[config.mk]
export PLATFORM = ihp-sg13g2
export DESIGN_NAME = tamagotchi_input_conditioner_flat
export DESIGN_NICKNAME = d
export VERILOG_FILES = /design/src/rtl/tamagotchi_pkg.sv /design/src/rtl/tamagotchi_input_conditioner_if.sv /design/src/rtl/btn_debounce.sv /design/src/rtl/tamagotchi_input_conditioner.sv /design/src/flat_wrapper.sv
export SDC_FILE = /design/constraint.sdc
export NUM_CORES = 1
export LEC_CHECK = 0
export BUFFER_PORTS_ARGS = -buffer_cell sg13g2_buf_2
export CORE_UTILIZATION = 55
export CTS_BUF_LIST = sg13g2_buf_16
export DETAILED_ROUTE_END_ITERATION = 10
export PLACE_DENSITY_LB_ADDON = 0.25
export SYNTH_ARGS = -nofsm -noshare
export SYNTH_HDL_FRONTEND = slang
export SYNTH_SLANG_ARGS = --single-unit
[constraint.sdc]
create_clock -name clk -period 1.24 [get_ports clk]
set_input_delay 0.124 -clock clk [delete_from_list [all_inputs] [get_ports clk]]
set_output_delay 0.124 -clock clk [all_outputs]
set_load 0.1 [all_outputs]
[src/rtl/tamagotchi_pkg.sv]
// Constants shared by the Tamagotchi input conditioner and the central control FSM.
// Button indices, default timing constants and the pulse_test width live here.
package tamagotchi_pkg;

   localparam int BTN_SLEEP = 0;
   localparam int BTN_AWAKE = 1;
   localparam int BTN_FEED  = 2;
   localparam int BTN_PLAY  = 3;
   localparam int BTN_TEST  = 4;
   localparam int NUM_BTN   = 5;

   localparam int DEF_DEBOUNCE_CYCLES  = 1_000_000;
   localparam int DEF_LONGPRESS_CYCLES = 250_000_000;

   localparam int PULSE_TEST_W = 4;

   typedef logic [NUM_BTN-1:0]      btn_vec_t;
   typedef logic [PULSE_TEST_W-1:0] pulse_test_t;

   // Counter width able to hold 0..n-1, never narrower than one bit.
   function automatic int cnt_width(input int n);
      return (n > 1) ? $clog2(n) : 1;
   endfunction

endpackage

[src/rtl/tamagotchi_input_conditioner_if.sv]
// Signal bundle between the raw board inputs, the conditioner and the control FSM.
// slave = the conditioner itself, master = the board/FSM side.
interface tamagotchi_input_conditioner_if;
   import tamagotchi_pkg::*;

   btn_vec_t    btn_raw;
   logic        giro_raw;
   btn_vec_t    btn_level;
   btn_vec_t    btn_press;
   logic        giro_level;
   logic        giro_edge;
   logic        test_long;
   logic        test_short;
   logic        test_mode;
   pulse_test_t pulse_test;

   modport master (
      output btn_raw, giro_raw,
      input  btn_level, btn_press, giro_level, giro_edge,
      input  test_long, test_short, test_mode, pulse_test
   );

   modport slave (
      input  btn_raw, giro_raw,
      output btn_level, btn_press, giro_level, giro_edge,
      output test_long, test_short, test_mode, pulse_test
   );

endinterface

[src/rtl/btn_debounce.sv]
// One input channel: 2-flop synchronizer, saturating debounce counter, stable level
// and one-cycle rise/fall pulses coinciding with the level change.
module btn_debounce
   import tamagotchi_pkg::*;
#(
   parameter int DEBOUNCE_CYCLES = DEF_DEBOUNCE_CYCLES
) (
   input  logic clk,
   input  logic rst,
   input  logic raw,
   output logic level,
   output logic rise,
   output logic fall,
   output logic fall_next
);

   localparam int             CW       = cnt_width(DEBOUNCE_CYCLES);
   localparam logic [CW-1:0]  CNT_LAST = CW'(DEBOUNCE_CYCLES - 1);

   logic          sync1;
   logic          sync2;
   logic [CW-1:0] cnt;
   logic          flip;

   // The level flips on the edge that sees the last of the required differing samples.
   assign flip      = (sync2 != level) && (cnt == CNT_LAST);
   assign fall_next = flip && level;

   always_ff @(posedge clk) begin
      if (!rst) begin
         sync1 <= 1'b0;
         sync2 <= 1'b0;
      end else begin
         sync1 <= raw;
         sync2 <= sync1;
      end
   end

   always_ff @(posedge clk) begin
      if (!rst) begin
         cnt   <= '0;
         level <= 1'b0;
         rise  <= 1'b0;
         fall  <= 1'b0;
      end else begin
         rise <= flip && !level;
         fall <= flip && level;
         if ((sync2 == level) || flip) begin
            cnt <= '0;
         end else begin
            cnt <= cnt + 1'b1;
         end
         if (flip) begin
            level <= ~level;
         end
      end
   end

endmodule

[src/rtl/tamagotchi_input_conditioner.sv]
// Conditions the five buttons and the tilt sensor for the control FSM, and derives
// long/short test-button events, the test-mode flag and the short-press counter.
module tamagotchi_input_conditioner
   import tamagotchi_pkg::*;
#(
   parameter int DEBOUNCE_CYCLES  = DEF_DEBOUNCE_CYCLES,
   parameter int LONGPRESS_CYCLES = DEF_LONGPRESS_CYCLES,
   parameter bit BTN_ACTIVE_LOW   = 1'b1
) (
   input  logic                          clk,
   input  logic                          rst,
   tamagotchi_input_conditioner_if.slave cond
);

   localparam int NUM_CH = NUM_BTN + 1;
   localparam int GIRO   = NUM_BTN;

   localparam int             HW        = cnt_width(LONGPRESS_CYCLES + 1);
   localparam logic [HW-1:0]  HOLD_MAX  = HW'(LONGPRESS_CYCLES);
   localparam logic [HW-1:0]  HOLD_LAST = HW'(LONGPRESS_CYCLES - 1);

   logic [NUM_CH-1:0] ch_raw;
   logic [NUM_CH-1:0] ch_level;
   logic [NUM_CH-1:0] ch_rise;
   logic [NUM_CH-1:0] ch_fall;
   logic [NUM_CH-1:0] ch_fall_next;

   logic [HW-1:0] hold;
   logic          test_long_q;
   logic          test_short_q;
   logic          test_mode_q;
   pulse_test_t   pulse_test_q;
   logic          test_level;
   logic          unused_ch;

   assign ch_raw = {cond.giro_raw, cond.btn_raw} ^ {NUM_CH{BTN_ACTIVE_LOW}};

   for (genvar i = 0; i < NUM_CH; i++) begin : g_ch
      btn_debounce #(
         .DEBOUNCE_CYCLES (DEBOUNCE_CYCLES)
      ) u_debounce (
         .clk       (clk),
         .rst       (rst),
         .raw       (ch_raw[i]),
         .level     (ch_level[i]),
         .rise      (ch_rise[i]),
         .fall      (ch_fall[i]),
         .fall_next (ch_fall_next[i])
      );
   end

   assign test_level = ch_level[BTN_TEST];

   // Button falls and most next-fall flags have no consumer; only the test button's matters.
   assign unused_ch = ^{ch_fall[NUM_BTN-1:0], ch_fall_next[GIRO], ch_fall_next[BTN_TEST-1:0]};

   // A release whose hold never reached the threshold is a short press; the edge that
   // completes the hold fires the long press, so the two cannot coincide.
   always_ff @(posedge clk) begin
      if (!rst) begin
         hold         <= '0;
         test_long_q  <= 1'b0;
         test_short_q <= 1'b0;
      end else begin
         test_long_q  <= test_level && (hold == HOLD_LAST);
         test_short_q <= ch_fall_next[BTN_TEST] && (hold < HOLD_LAST);
         if (!test_level) begin
            hold <= '0;
         end else if (hold != HOLD_MAX) begin
            hold <= hold + 1'b1;
         end
      end
   end

   always_ff @(posedge clk) begin
      if (!rst) begin
         test_mode_q  <= 1'b0;
         pulse_test_q <= '0;
      end else begin
         test_mode_q <= test_mode_q ^ test_long_q;
         if (test_mode_q && test_long_q) begin
            pulse_test_q <= '0;
         end else if (test_mode_q && test_short_q) begin
            pulse_test_q <= pulse_test_q + 1'b1;
         end
      end
   end

   assign cond.btn_level  = ch_level[NUM_BTN-1:0];
   assign cond.btn_press  = ch_rise[NUM_BTN-1:0];
   assign cond.giro_level = ch_level[GIRO];
   assign cond.giro_edge  = ch_rise[GIRO] | ch_fall[GIRO];
   assign cond.test_long  = test_long_q;
   assign cond.test_short = test_short_q;
   assign cond.test_mode  = test_mode_q;
   assign cond.pulse_test = pulse_test_q;

endmodule

[src/flat_wrapper.sv]
// flat-port wrapper written by rule: the top's interface ports become plain ports
module tamagotchi_input_conditioner_flat import tamagotchi_pkg::*;
#(
   parameter int DEBOUNCE_CYCLES  = DEF_DEBOUNCE_CYCLES,
   parameter int LONGPRESS_CYCLES = DEF_LONGPRESS_CYCLES,
   parameter bit BTN_ACTIVE_LOW   = 1'b1
)
  (clk, rst, cond_btn_raw, cond_giro_raw, cond_btn_level, cond_btn_press, cond_giro_level, cond_giro_edge, cond_test_long, cond_test_short, cond_test_mode, cond_pulse_test);
  tamagotchi_input_conditioner_if cond_i ();
  input  logic clk;
  input  logic rst;
  input wire logic [$bits(cond_i.btn_raw)-1:0] cond_btn_raw;
  input wire logic [$bits(cond_i.giro_raw)-1:0] cond_giro_raw;
  output wire logic [$bits(cond_i.btn_level)-1:0] cond_btn_level;
  output wire logic [$bits(cond_i.btn_press)-1:0] cond_btn_press;
  output wire logic [$bits(cond_i.giro_level)-1:0] cond_giro_level;
  output wire logic [$bits(cond_i.giro_edge)-1:0] cond_giro_edge;
  output wire logic [$bits(cond_i.test_long)-1:0] cond_test_long;
  output wire logic [$bits(cond_i.test_short)-1:0] cond_test_short;
  output wire logic [$bits(cond_i.test_mode)-1:0] cond_test_mode;
  output wire logic [$bits(cond_i.pulse_test)-1:0] cond_pulse_test;
  assign cond_i.btn_raw = cond_btn_raw;
  assign cond_i.giro_raw = cond_giro_raw;
  assign cond_btn_level = cond_i.btn_level;
  assign cond_btn_press = cond_i.btn_press;
  assign cond_giro_level = cond_i.giro_level;
  assign cond_giro_edge = cond_i.giro_edge;
  assign cond_test_long = cond_i.test_long;
  assign cond_test_short = cond_i.test_short;
  assign cond_test_mode = cond_i.test_mode;
  assign cond_pulse_test = cond_i.pulse_test;
  tamagotchi_input_conditioner #(.DEBOUNCE_CYCLES(DEBOUNCE_CYCLES), .LONGPRESS_CYCLES(LONGPRESS_CYCLES), .BTN_ACTIVE_LOW(BTN_ACTIVE_LOW)) u_core (.clk(clk), .rst(rst), .cond(cond_i));
endmodule
==> out/summary.txt, run 1 <==
Clock Skew -> 0.0122 ns
Seq/Total Area, Yosys -> 55.3%
Leading area contributor after synthesis -> dfrbpq_1
Final worst-path cycle share -> 97.7%
Ys Warns -> 1
WL Metal4 -> 438 µm
CTS Root Cell -> buf_16
Synth Register Bits -> 180
Area share of the largest cell type after synthesis -> 55.3%
First-iteration detailed-routing DRC count -> 267
Synth top area cells -> dfrbpq_1 55%, nor2_1 8.0%, xor2_1 7.0%
Clock buffer depth -> 3
Largest net degree at the start of global routing -> 17
Hold Crit Class -> input pin to flip-flop
Wl on Metal2 -> 13200 µm
Pwr Total -> 16.0 mW
Critical path endpoint category -> flip-flop
Worst Path Required -> 1.40 ns
Fraction of layout cells with a size suffix above 1 -> 11.2%
Worst flop-to-flop path endpoint -> u_core.hold[25]
Final core utilization -> 72.3%
Max-fanout violation count -> 1
Critical path type -> flip-flop to flip-flop
Routability cong. -> 0.459
Leakage -> 618 nW
Antenna violations before repair -> 0
Fin. Hold Viols -> 0
Metal3 WL -> 8950 µm
Chip width -> 205 µm
Hold depth -> 2
First-pass GRT wire length -> 37000 µm
Routed vias -> 6306
Yosys cell types -> 30
Final Max Tran Viols -> 0
Reg-to-Reg Start -> u_core.hold[5]
Chip Height -> 205 µm
Status -> finished with violations
Worst r2r path cells -> 7
Grt total ovfl -> 0
Initial Util -> 56.4%
GRT Overall Usage -> 7.26%
Total CTS buffers -> 49
Worst vdd ir -> 11200 µV
Drt wl/cell -> 18.3 µm
CTS Sinks -> 180
Fin crit period -> 1.21 ns
Failing checks -> max-fanout violations
Clock slew at reported path FFs -> 0.02 ns
Core Region -> 28300 µm²
Count of input and output buffers -> 26
Routed WL -> 22600 µm
Arrival time worst endpoint -> 1.38 ns
Antenna Nets Post-Route -> 0
# rows -> 44
TritonCTS clock tree -> built
Mean Syn Cell Area -> 17.8 µm²
Max-capacitance violation count -> 0
I/O pin cnt -> 27
Worst skew pair latency -> 0.29 ns
Power per cell area -> 782 nW/µm²
HP Start -> rst
Drt drc -> 0
Achievable Freq -> 0.825 GHz
Area Overhead vs Synth -> 28.3%
Final setup vio count -> 0
Reg2Reg Setup Slack -> 0.03 ns
Vias in the first global route -> 6451
Worst Hold Endpoint -> u_core.g_ch[3].u_debounce.sync2
Hpwl dp -> 15600 µm
Diode count -> 0
Die area -> 42100 µm²
Worst-path fanout max -> 8
Tapcells -> 0
Via density -> 5.10
RSZ-0062 raised after global routing -> yes
Mapped Area -> 15900 µm²
CP startpoint kind -> flip-flop
DRT Pass-1 Iters -> 4
Slew @ Worst Pin -> 0.267 ns
Mapped Cells -> 894
Max-slew headroom -> 89.4%
Final nets -> 1233
H-tree depth -> 5
timing repair:
action                                  4_1_cts  5_1_grt
setup buffers                                 2       24
gates resized for setup                       2       34
pin swaps                                     1       29
endpoints found under the hold margin         6        0
endpoints found under the setup margin       26      122
hold buffers                                  6        0
critical path, stage by stage (launching register included):
cell and delay (ns):
dfrbpq_1 0.18, nand4_1 0.22, or4_1 0.25, buf_4 0.10, buf_1 0.07, nor3_1 0.12, xnor2_1 0.11, nor2_1 0.04
state kept, by name, summed over array words and instances (netlist names):
register	count
u_core.g_ch.u_debounce.cnt	120
u_core.cond.test_mode	1
u_core.hold	28
u_core.g_ch.u_debounce.sync2	6
u_core.g_ch.u_debounce.sync1	6
u_core.g_ch.u_debounce.rise	6
u_core.cond.pulse_test	4
u_core.g_ch.u_debounce.fall	1
u_core.cond.test_short	1
u_core.g_ch.u_debounce.level	6
u_core.cond.test_long	1
placed cells by master, fill, tap and decap left out, types with 15 or more instances in the layout:
master	n
tiehi	180
nor2_1	173
dfrbpq_1	171
buf_1	105
xor2_1	77
xnor2_1	71
nand2_1	65
nand4_1	50
buf_16	49
inv_1	47
buf_2	46
nand3_1	43
nor4_1	21
and2_1	16
nor3_1	15
cell families (layout without fill, tap and decap cells):
logic type	after synthesis	after routing	synth area share, %
flip-flops	180	180	55.3
other	1	180	0.0456
multiplexers	2	2	0.228
AND/OR/NAND/NOR	450	450	24.8
AO/OA/AOI/OAI	16	16	0.911
XOR/XNOR	148	148	13.5
buffers and inverters	97	260	5.15
worst max-delay path by stage:
stage,startpoint,to,slack [ns],depth (start not counted)
after floorplan,u_core.g_ch[4].u_debounce.cnt[0],u_core.g_ch[4].u_debounce.cnt[15],0.02,6
after global placement,u_core.g_ch[5].u_debounce.cnt[3],u_core.g_ch[5].u_debounce.cnt[2],0.01,7
after detailed placement,u_core.g_ch[5].u_debounce.cnt[3],u_core.g_ch[5].u_debounce.cnt[3],-0.01,7
after CTS,u_core.g_ch[5].u_debounce.cnt[3],u_core.g_ch[5].u_debounce.rise,0.00005,7
after global routing,u_core.g_ch[5].u_debounce.cnt[0],u_core.g_ch[5].u_debounce.cnt[18],-0.09,6
final,u_core.hold[5],u_core.hold[25],0.03,7
routing by layer:
layer	share of wire, %	track usage, %	vias to the layer above
Metal3	40	10.9	83
Metal1	-	-	3561
Metal4	1.9	0	0
Metal2	58	19.0	2662
Metal5	0	0	-
cells in the mapped netlist:
| cell type | instances |
|---|---|
| dfrbpq_1 | 180 |
| nor2_1 | 175 |
| xor2_1 | 77 |
| xnor2_1 | 71 |
| nand2_1 | 66 |
| nand4_1 | 50 |
| nand3_1 | 43 |
| buf_1 | 36 |
| inv_1 | 34 |
| nor4_1 | 29 |
| nor3_1 | 20 |
| and2_1 | 16 |
| buf_2 | 15 |
| a21oi_1 | 8 |
| and4_1 | 8 |
| o21ai_1 | 8 |
| buf_8 | 7 |
| or2_1 | 7 |
| and3_1 | 6 |
| nand2b_1 | 6 |
| nor2b_1 | 6 |
| buf_4 | 5 |
| nor2_2 | 5 |
| nor4_2 | 4 |
| nand3b_1 | 3 |
| mux2_1 | 2 |
| nor3_2 | 2 |
| or3_1 | 2 |
| or4_1 | 2 |
| tiehi | 1 |
power by group:
| group | total (mW) | switching [mW] | internal, mW |
|---|---|---|---|
| registers | 7.91 | 0.00702 | 7.90 |
| clock network | 7.91 | 2.16 | 5.75 |
| logic | 0.154 | 0.112 | 0.0415 |
stage by stage:
| stage | hold slack [ns] | worst slack, ns | TNS [ns] | instances | instance area [µm²] |
|---|---|---|---|---|---|
| final | 0.0755 | 0.0282 | 0 | 1236 | 20400 |
| after floorplan | 0.180 | 0.0214 | 0 | 1073 | 17200 |
| after CTS | 0.0714 | 0.0000484 | 0 | 1213 | 20100 |
| after global placement | 0.241 | 0.0107 | 0 | 1143 | 17700 |
| after global routing | 0.0790 | -0.0934 | -0.416 | 1236 | 20400 |
| after detailed placement | 0.242 | -0.0150 | -0.0456 | 1143 | 17700 |
layout make-up:
type	instances	area (µm²)
multi-input combinational	616	6420
tie	180	1310
clock inverter	13	70.8
inverter	34	185
timing repair buffer	164	1400
clock buffer	49	2220
fill	1240	7820
sequential	180	8830
(Power assumes the default switching activity.)
==> inputs of run 2 (changes only) <==
Settings changed: CORE_ASPECT_RATIO from default to 0.7.
==> run 2 against run 1 <==
Net effect: the flow still finishes with violations (max-fanout violations); routed wire length up 0.81%; critical path depth down 1; global-route usage about the same; first-iteration DRC count down 2.2%; sequential cell count unchanged; hold slack better by 0.021 ns; die area up 0.45%; critical path type unchanged; critical endpoint is now u_core.hold[24]; highest routed layer unchanged.
==> out/summary.txt, run 2 (synthesized netlist as in run 1, its figures left out) <==
Status -> finished with violations (unchanged)
Failing checks -> max-fanout violations (unchanged)
Drt drc -> 0 (unchanged)
Routability cong. -> 0.455 (was 0.459)
Core Region -> 28400 µm² (was 28300 µm²)
Achievable Freq -> 0.819 GHz (was 0.825 GHz)
H-tree depth -> 5 (unchanged)
Leakage -> 635 nW (was 618 nW)
Routed WL -> 22800 µm (was 22600 µm)
Chip Height -> 177 µm (was 205 µm)
Setup Total Neg Slack -> 0 ns (unchanged)
Reg2Reg Setup Slack -> 0.02 ns (was 0.03 ns)
Arrival time worst endpoint -> 1.39 ns (was 1.38 ns)
Worst vdd ir -> 40900 µV (was 11200 µV)
Seq pwr share -> 49.6% (was 49.5%)
Count of input and output buffers -> 26 (unchanged)
Antenna Nets Post-Route -> 0 (unchanged)
Max-fanout violation count -> 1 (unchanged)
Grt total ovfl -> 0 (unchanged)
Internal -> 13.7 mW (about the same)
Metal3 WL -> 9720 µm (was 8950 µm)
Critical path endpoint category -> flip-flop (unchanged)
Drt wl/cell -> 18.5 µm (was 18.3 µm)
Final worst-path cycle share -> 98.5% (was 97.7%)
Final Max Tran Viols -> 0 (unchanged)
Largest net degree at the start of global routing -> 17 (unchanged)
Top reg by flops -> u_core.g_ch.u_debounce.cnt (unchanged)
Power per cell area -> 777 nW/µm² (was 782 nW/µm²)
Worst flop-to-flop path endpoint -> u_core.hold[24] (was u_core.hold[25])
Clock Skew -> 0.0120 ns (was 0.0122 ns)
Largest regs -> u_core.g_ch.u_debounce.cnt: 120 flops, u_core.hold: 28 flops (unchanged)
CP startpoint kind -> flip-flop (unchanged)
Initial Util -> 56.1% (was 56.4%)
# rows -> 37 (was 44)
Total CTS buffers -> 49 (unchanged)
Fin. Hold Viols -> 0 (unchanged)
Routed vias -> 6314 (was 6306)
Fillers -> 1199 (was 1240)
Clock buffer depth -> 3 (unchanged)
Max-slew headroom -> 90.3% (was 89.4%)
Diode count -> 0 (unchanged)
Non-Filler Instances -> 1234 (was 1236)
Final setup vio count -> 0 (unchanged)
Top Layer Used -> Metal4 (unchanged)
Number of flip-flops in the largest register -> 120 (unchanged)
First-iteration detailed-routing DRC count -> 261 (was 267)
CTS Root Cell -> buf_16 (unchanged)
CTS Sinks -> 180 (unchanged)
Hpwl dp -> 15700 µm (was 15600 µm)
DRT Pass-1 Iters -> 4 (unchanged)
Clock slew at reported path FFs -> 0.02 ns (about the same)
Wl on Metal2 -> 12800 µm (was 13200 µm)
Worst-path fanout max -> 3 (was 8)
TritonCTS clock tree -> built (unchanged)
Slew @ Worst Pin -> 0.243 ns (was 0.267 ns)
Hold Crit Class -> input pin to flip-flop (unchanged)
RSZ-0062 raised after global routing -> yes (unchanged)
Vias in the first global route -> 6485 (was 6451)
First-pass GRT wire length -> 37400 µm (was 37000 µm)
Switching share of power -> 14.1% (was 14.3%)
Worst skew pair latency -> 0.29 ns (about the same)
Fraction of layout cells with a size suffix above 1 -> 12.5% (was 11.2%)
Via density -> 5.12 (was 5.10)
Area Overhead vs Synth -> 28.7% (was 28.3%)
Commonest non-fill, non-tap cell in the layout -> tiehi (unchanged)
Clock power share -> 49.4% (was 49.5%)
Hold depth -> 4 (was 2)
Most frequent cells in the layout -> 180 x tiehi, 174 x nor2_1, 172 x dfrbpq_1 (was 180 x tiehi, 173 x nor2_1, 171 x dfrbpq_1)
Reg-to-Reg Start -> u_core.hold[0] (was u_core.hold[5])
Fin crit period -> 1.22 ns (was 1.21 ns)
Worst Hold Endpoint -> u_core.g_ch[3].u_debounce.rise (was u_core.g_ch[3].u_debounce.sync2)
Worst Path Required -> 1.41 ns (was 1.40 ns)
HP Start -> rst (unchanged)
Chip width -> 238 µm (was 205 µm)
P_sw -> 2.24 mW (was 2.28 mW)
Die area -> 42300 µm² (was 42100 µm²)
WL Metal4 -> 265 µm (was 438 µm)
Worst r2r path cells -> 6 (was 7)
Critical path type -> flip-flop to flip-flop (unchanged)
Final nets -> 1232 (was 1233)
Max-capacitance violation count -> 0 (unchanged)
I/O pin cnt -> 27 (unchanged)
Comb pwr share -> 1.0% (about the same)
Tapcells -> 0 (unchanged)
Antenna violations before repair -> 0 (unchanged)
GRT Overall Usage -> 7.27% (was 7.26%)
Dpl cells -> 1145 (was 1143)
run 2: changes by cell type in the layout (fill, tap and decap cells not counted), sizes merged:
cell	change
inv	-1
buf	-1
run 2: layer usage:
layer / GRT usage [%] / up-vias
Metal5: 0 / -
Metal4: 0 / 0
Metal3: 11.6 / 65
Metal2: 18.3 / 2676
Metal1: - / 3573
run 2: area by class of cell:
type,instances,area [µm²],share of cell area (%)
clock inverters,12,65.3,0.319
multi-input cells,616,6490,31.7
tie cells,180,1310,6.37
repair buffers,163,1390,6.80
clock buffers,49,2220,10.8
inverters,34,185,0.903
flip-flops and latches,180,8830,43.1
run 2: power groups by stage:
stage,Sequential (mW),Clock (mW),Combinational [mW]
3_3_place_gp,7.96,0,0.127
4_1_cts,7.91,7.95,0.140
3_5_place_dp,7.96,0,0.128
5_1_grt,7.91,8.22,0.177
2_1_floorplan,7.96,0,0.105
6_report,7.91,7.87,0.152
run 2: worst max-delay path by stage:
| stage | from | endpoint | slack (ns) | cells past startpoint |
|---|---|---|---|---|
| floorplan | u_core.g_ch[4].u_debounce.cnt[0] | u_core.g_ch[4].u_debounce.cnt[15] | 0.02 | 6 |
| global placement | u_core.hold[15] | u_core.hold[22] | 0.03 | 6 |
| detailed placement | u_core.g_ch[2].u_debounce.cnt[17] | u_core.g_ch[2].u_debounce.cnt[8] | -0.02 | 6 |
| CTS | u_core.g_ch[1].u_debounce.cnt[1] | u_core.g_ch[1].u_debounce.cnt[17] | 0.004 | 6 |
| global route | u_core.hold[9] | u_core.hold[15] | -0.09 | 6 |
| finish | u_core.hold[0] | u_core.hold[24] | 0.02 | 6 |
run 2: per-stage QoR:
| step | hold slack [ns] | util (%) | worst slack, ns | total power [mW] | instance area [µm²] |
|---|---|---|---|---|---|
| global placement | 0.240 | 62.2 | 0.0325 | 8.09 | 17700 |
| finish | 0.0967 | 72.2 | 0.0187 | 15.9 | 20500 |
| detailed placement | 0.242 | 62.2 | -0.0205 | 8.09 | 17700 |
| floorplan | 0.180 | - | 0.0214 | 8.07 | 17200 |
| CTS | 0.0775 | 70.7 | 0.00411 | 16.0 | 20100 |
| global route | 0.0846 | 72.2 | -0.0882 | 16.3 | 20500 |
run 2: timing repair:
item                                    4_1_cts  5_1_grt
resized for setup                             7       46
hold buffers                                  6        0
pin swaps                                     2       32
endpoints found under the setup margin       32      112
endpoints found under the hold margin         6        0
setup buffers                                 1       22
run 2: worst max-delay path, stage by stage, from the launching register on:
cell and delay, ns:
dfrbpq_2 0.18, nand4_1 0.17, or4_1 0.29, buf_2 0.11, nor4_2 0.17, xnor2_1 0.13
nor2_1 0.04
